File: src/rtl/scoreboard_ctrl.sv
// Register scoreboard: per-register pending-write counters, RAW/WAW stall and drain sequencing.
// Optional macro SCOREBOARD_WB_BYPASS_EN lets a source whose last pending write retires this cycle issue.
module scoreboard_ctrl #(
    parameter int NREGS     = 32,
    parameter int REGNOBITS = 5,
    parameter int CNTBITS   = 2
) (
    input  logic                 clk,
    input  logic                 reset,
    input  logic                 de_valid,
    input  logic                 de_rs1_rd,
    input  logic                 de_rs2_rd,
    input  logic [REGNOBITS-1:0] de_rs1,
    input  logic [REGNOBITS-1:0] de_rs2,
    input  logic                 de_wr_reg,
    input  logic [REGNOBITS-1:0] de_rd,
    input  logic                 flush,
    input  logic                 wb_wr_reg,
    input  logic [REGNOBITS-1:0] wb_regno,
    input  logic                 drain_req,
    output logic                 stall,
    output logic                 issue,
    output logic [NREGS-1:0]     busy_bits,
    output logic                 drain_done,
    output logic                 underflow_err
);

    typedef enum logic [1:0] {
        ST_IDLE  = 2'd0,
        ST_DRAIN = 2'd1,
        ST_DONE  = 2'd2
    } state_t;

    localparam logic [CNTBITS-1:0] CNT_MAX = '1;
    localparam logic [CNTBITS-1:0] CNT_ONE = CNTBITS'(1);

    state_t               state_q, state_d;
    logic [CNTBITS-1:0]   cnt_q [NREGS];
    logic [CNTBITS-1:0]   cnt_d [NREGS];
    logic [NREGS-1:0]     busy_q, busy_d;
    logic                 drain_done_q, drain_done_d;
    logic                 underflow_q, underflow_d;

    logic [CNTBITS-1:0]   cnt_rs1, cnt_rs2, cnt_rd, cnt_wb;
    logic                 raw1, raw2, waw;
    logic                 inc_en, dec_req, dec_en, inc_i, dec_i;

    always_comb begin
        cnt_rs1 = cnt_q[de_rs1];
        cnt_rs2 = cnt_q[de_rs2];
        cnt_rd  = cnt_q[de_rd];
        cnt_wb  = cnt_q[wb_regno];

        raw1 = de_rs1_rd && (de_rs1 != '0) && (cnt_rs1 != '0);
        raw2 = de_rs2_rd && (de_rs2 != '0) && (cnt_rs2 != '0);
`ifdef SCOREBOARD_WB_BYPASS_EN
        // Regfile writes on negedge, so the retiring value is readable in DE this cycle.
        if (wb_wr_reg && (wb_regno == de_rs1) && (cnt_rs1 == CNT_ONE)) raw1 = 1'b0;
        if (wb_wr_reg && (wb_regno == de_rs2) && (cnt_rs2 == CNT_ONE)) raw2 = 1'b0;
`endif
        waw = de_wr_reg && (cnt_rd == CNT_MAX);

        stall = (state_q != ST_IDLE) || (de_valid && (raw1 || raw2 || waw));
        issue = de_valid && !stall && !flush;

        inc_en  = issue && de_wr_reg && (de_rd != '0);
        dec_req = wb_wr_reg && (wb_regno != '0);
        dec_en  = dec_req && (cnt_wb != '0);
        underflow_d = underflow_q || (dec_req && (cnt_wb == '0));

        busy_d = '0;
        for (int i = 0; i < NREGS; i++) begin
            inc_i    = inc_en && (de_rd == REGNOBITS'(i));
            dec_i    = dec_en && (wb_regno == REGNOBITS'(i));
            cnt_d[i] = cnt_q[i];
            if (inc_i && !dec_i)      cnt_d[i] = cnt_q[i] + CNT_ONE;
            else if (dec_i && !inc_i) cnt_d[i] = cnt_q[i] - CNT_ONE;
            if (i == 0) cnt_d[i] = '0;
            busy_d[i] = (cnt_d[i] != '0);
        end

        state_d = state_q;
        case (state_q)
            ST_IDLE:  if (drain_req) state_d = ST_DRAIN;
            ST_DRAIN: if (busy_d == '0) state_d = ST_DONE;
            ST_DONE:  state_d = ST_IDLE;
            default:  state_d = ST_IDLE;
        endcase
        drain_done_d = (state_d == ST_DONE);
    end

    always_ff @(posedge clk) begin
        if (reset) begin
            state_q      <= ST_IDLE;
            busy_q       <= '0;
            drain_done_q <= 1'b0;
            underflow_q  <= 1'b0;
            for (int i = 0; i < NREGS; i++) cnt_q[i] <= '0;
        end else begin
            state_q      <= state_d;
            busy_q       <= busy_d;
            drain_done_q <= drain_done_d;
            underflow_q  <= underflow_d;
            for (int i = 0; i < NREGS; i++) cnt_q[i] <= cnt_d[i];
        end
    end

    assign busy_bits     = busy_q;
    assign drain_done    = drain_done_q;
    assign underflow_err = underflow_q;

endmodule

File: config.mk
export PLATFORM = ihp-sg13g2
export DESIGN_NAME = scoreboard_ctrl
export DESIGN_NICKNAME = d
export VERILOG_FILES = /design/src/rtl/scoreboard_ctrl.sv
export SDC_FILE = /design/constraint.sdc
export NUM_CORES = 1
export LEC_CHECK = 0
export BUFFER_PORTS_ARGS = -buffer_cell sg13g2_buf_4
export CORE_ASPECT_RATIO = 0.9
export CORE_MARGIN = 20
export CORE_UTILIZATION = 41
export DETAILED_ROUTE_END_ITERATION = 10
export PLACE_DENSITY = 0.66
export RECOVER_POWER = 50
export SYNTH_ARGS = -nofsm -noshare
export SYNTH_HDL_FRONTEND = slang
export SYNTH_SLANG_ARGS = --single-unit
File: constraint.sdc
create_clock -name clk -period 2.5 [get_ports clk]
set_input_delay 0.5 -clock clk [delete_from_list [all_inputs] [get_ports clk]]
set_output_delay 0.5 -clock clk [all_outputs]
set_load 0.02 [all_outputs]
==> results.py <==
metrics = {
    "run_status": {
        "status": "finished with violations",
        "violations": "fanout limit, setup timing",
    },
    "placement": {
        "port_buffers": 63,
        "dp_slack_ns": -0.484,
        "dpl-instance-area_um2": 17800,
        "gp_congestion": 0.575,
        "dp_hpwl_mm": 33.6,
    },
    "pwr": {
        "netSwitchingFraction_pct": 17.9,
        "power.density_nw_per_um2": 213,
        "ir_drop_mv": 16.3,
        "leakagePower_nw": 990,
        "p_switching_mw": 0.705,
        "p_clk_share_pct": 36.4,
        "intPower_mw": 3.24,
        "p_comb_share_pct": 10.3,
        "power_frac_seq_pct": 53.3,
    },
    "drt": {
        "drt-total-wl_mm": 40.1,
        "detail_route.first_pass.iterations": 5,
        "viasPerCell": 6.06,
        "drcViolationCount": 0,
        "vias": 8920,
        "post_drt_wl_per_cell_um": 27.3,
        "drtAntennaViolNets": 0,
        "drt_iter0_markers": 707,
    },
    "floorplanning": {
        "die_h_um": 214,
        "io_pins": 65,
        "dieArea_um2": 50100,
        "n_tap_cell": 0,
        "initial_utilization_pct": 42.0,
        "core_um2": 32900,
        "die_w_um": 234,
        "num_rows": 45,
    },
    "critical_path": {
        "rrSetupSlack_ns": -0.18,
        "rr_worst_depth": 16,
        "start_kind": "flip-flop",
        "arrival_ns": 2.87,
        "worst-path-buf-inv": 4,
        "crit_path_end_kind": "flip-flop",
        "cp.required_ns": 2.69,
        "path_class": "reg2reg",
        "cp_cell_sequence": "or2_1 > buf_1 > mux2_1 > o21ai_1 > nand4_1 > a221oi_1 > buf_8 > buf_2 > nand2_1 > buf_1 > nor4_1 > a221oi_1 > nor3_2 > nand4_1 > nor4_2 > and2_1",
        "slowest_delay_ns": 0.25,
        "cp-startpoint": "cnt_q[17][0]",
        "timing.rr.start": "cnt_q[17][0]",
        "crit_path_end": "state_q[1]",
        "crit_path_top_delay_cell": "a221oi_1",
        "crit_cells": 16,
        "r2r-end": "state_q[1]",
        "crit_path_max_fanout": 8,
        "critical_path.top_delay_family": "simple AND/OR/NAND/NOR gates",
    },
    "timing": {
        "fin_crit_ns": 2.68,
        "fmax_ghz": 0.373,
        "drv_slew": 0,
        "slew_headroom_pct": 86.5,
        "layout_setup_ws_ns": -0.182,
        "drv_fanout": 1,
        "rsz0062_at_grt": "yes",
        "hold_violations": 0,
        "clock_skew_ns": 0.00705,
        "setup_viol": 4,
        "fin_crit_sh_pct": 107,
        "worstMarginPinSlew_ns": 0.338,
    },
    "finish": {
        "mostFrequentLayoutCells": "371 x buf_1, 102 x nor2_1, 96 x tiehi, 94 x dfrbpq_1, 70 x o21ai_1",
        "final_area_um2": 18500,
        "n_fill_cell": 1912,
        "seqCellArea_um2": 4710,
        "multi_input_area_um2": 8150,
        "post-route-util_pct": 56.3,
        "nNetsFinal": 1504,
        "drive_above_1_share_pct": 10.0,
        "n_antenna_cell": 0,
        "layout_commonest_cell": "buf_1",
        "area_delta_synth_final_pct": 34.0,
    },
    "clock_network": {
        "cts_tree": "built",
        "clk_latency_ns": 0.31,
        "max-clock-path-buffers": 2,
        "cts.sinks": 96,
        "cts_buffers": 17,
        "clk_pin_slew_ns": 0.03,
        "cts.htree.levels": 4,
        "ctsRootBufferMaster": "buf_8",
    },
    "global_route": {
        "grt_overflow": 0,
        "grt_pass1_vias": 8585,
        "grt_pass1_wl_mm": 59.3,
        "antenna_found_initial": 0,
        "grtUsageTotal_pct": 10.6,
        "grt_max_degree": 17,
    },
    "synthesis": {
        "synth_top_flop_cell": "dfrbpq_1",
        "synth.avg_cell_area_um2": 14.0,
        "synthesis.area_um2": 13800,
        "synth_cell_types": 39,
        "synth_seq_cells": 96,
        "yosysWarnings": 1,
        "synthCells": 985,
        "ys_seq_area_share_pct": 34.0,
    },
    "job": {
        "cap_violations": 0,
    },
    "hold_path": {
        "hold_class": "reg2reg",
    },
}
==> worst min path at each step <==
stage | from | depth (start not counted) | slack, ns | to
3_3_place_gp | underflow_err | 2 | 0.30 | underflow_err
4_1_cts | underflow_err | 2 | 0.31 | underflow_err
3_5_place_dp | underflow_err | 2 | 0.30 | underflow_err
6_report | underflow_err | 2 | 0.30 | underflow_err
2_1_floorplan | cnt_q[5][1] | 2 | 0.31 | cnt_q[5][1]
5_1_grt | underflow_err | 2 | 0.31 | underflow_err
==> synthesized netlist by cell type (12+ instances only) <==
master,number,area share [%]
a21oi_1,62,4.1
a221oi_1,41,4.3
and2_1,39,2.6
and3_1,26,2.4
buf_1,47,2.5
buf_2,31,2.0
dfrbpq_1,96,34
inv_1,28,1.1
mux4_1,13,3.6
nand2_1,54,2.8
nand2b_1,19,1.2
nand3_1,52,3.4
nand3b_1,12,1.1
nand4_1,32,2.5
nor2_1,105,5.5
nor2b_1,45,3.0
nor3_1,16,1.0
nor4_1,13,1.0
o21ai_1,70,4.6
or2_1,59,3.9
xnor2_1,46,4.8
xor2_1,17,1.8
==> metrics by stage <==
step | TNS (ns) | hold WS (ns) | total power [mW] | std cells
after CTS | -0.0934 | 0.311 | 3.96 | 1473
after floorplan | -0.00634 | 0.312 | 2.35 | 1080
final | -0.513 | 0.301 | 3.94 | 1473
after detailed placement | -2.88 | 0.301 | 2.50 | 1442
after global routing | -0.981 | 0.313 | 4.06 | 1473
after global placement | -1.79 | 0.297 | 2.50 | 1442
==> layer usage <==
layer / wire length, µm / share of wire [%] / GRT usage (%)
Metal2: 17500 / 44 / 23.7
Metal3: 19400 / 48 / 18.5
Metal4: 2970 / 7.4 / 0.505
Metal5: 353 / 0.88 / 0.152
==> flip-flops by register name, indices dropped and copies added, names as in the netlist <==
signal	cells
busy_bits	31
state_q	2
cnt_q	62
underflow_err	1
==> worst reg2reg max path, stage by stage (launching register included) <==
cell and delay [ns]:
dfrbpq_1 0.17, or2_1 0.19, buf_1 0.11, mux2_1 0.12, o21ai_1 0.12, nand4_1 0.16
a221oi_1 0.25, buf_8 0.15, buf_2 0.13, nand2_1 0.09, buf_1 0.09, nor4_1 0.13
a221oi_1 0.18, nor3_2 0.15, nand4_1 0.16, nor4_2 0.24, and2_1 0.13
==> power by group through the flow <==
stage / Combinational, mW / Clock [mW] / Sequential, mW
after floorplan: 0.225 / 0 / 2.12
after global placement: 0.377 / 0 / 2.12
after detailed placement: 0.382 / 0 / 2.12
after CTS: 0.395 / 1.46 / 2.10
after global routing: 0.434 / 1.52 / 2.10
final: 0.407 / 1.43 / 2.10
==> area by class of cell <==
type,instances,share of cell area [%]
clock buffers,17,4.04
inverters,30,0.920
multi-input cells,765,44.0
flip-flops and latches,96,25.4
tie cells,97,3.80
repair buffers,468,21.9
==> cell families after synthesis <==
logic type / Yosys count / share of synthesized area (%)
simple gates: 492 / 32.6
other cells: 2 / 0.105
buf+inv: 122 / 7.66
mux: 23 / 4.89
flops: 96 / 34.0
compound gates: 187 / 14.1
xor+xnor: 63 / 6.61
==> what timing repair did <==
item,in CTS,in global routing
hold buffers,0,0
setup buffers,14,1
setup endpoints to repair,4,7
pin swaps,16,13
gates resized for setup,20,11
No activity file was read; power rests on OpenSTA's default activity.
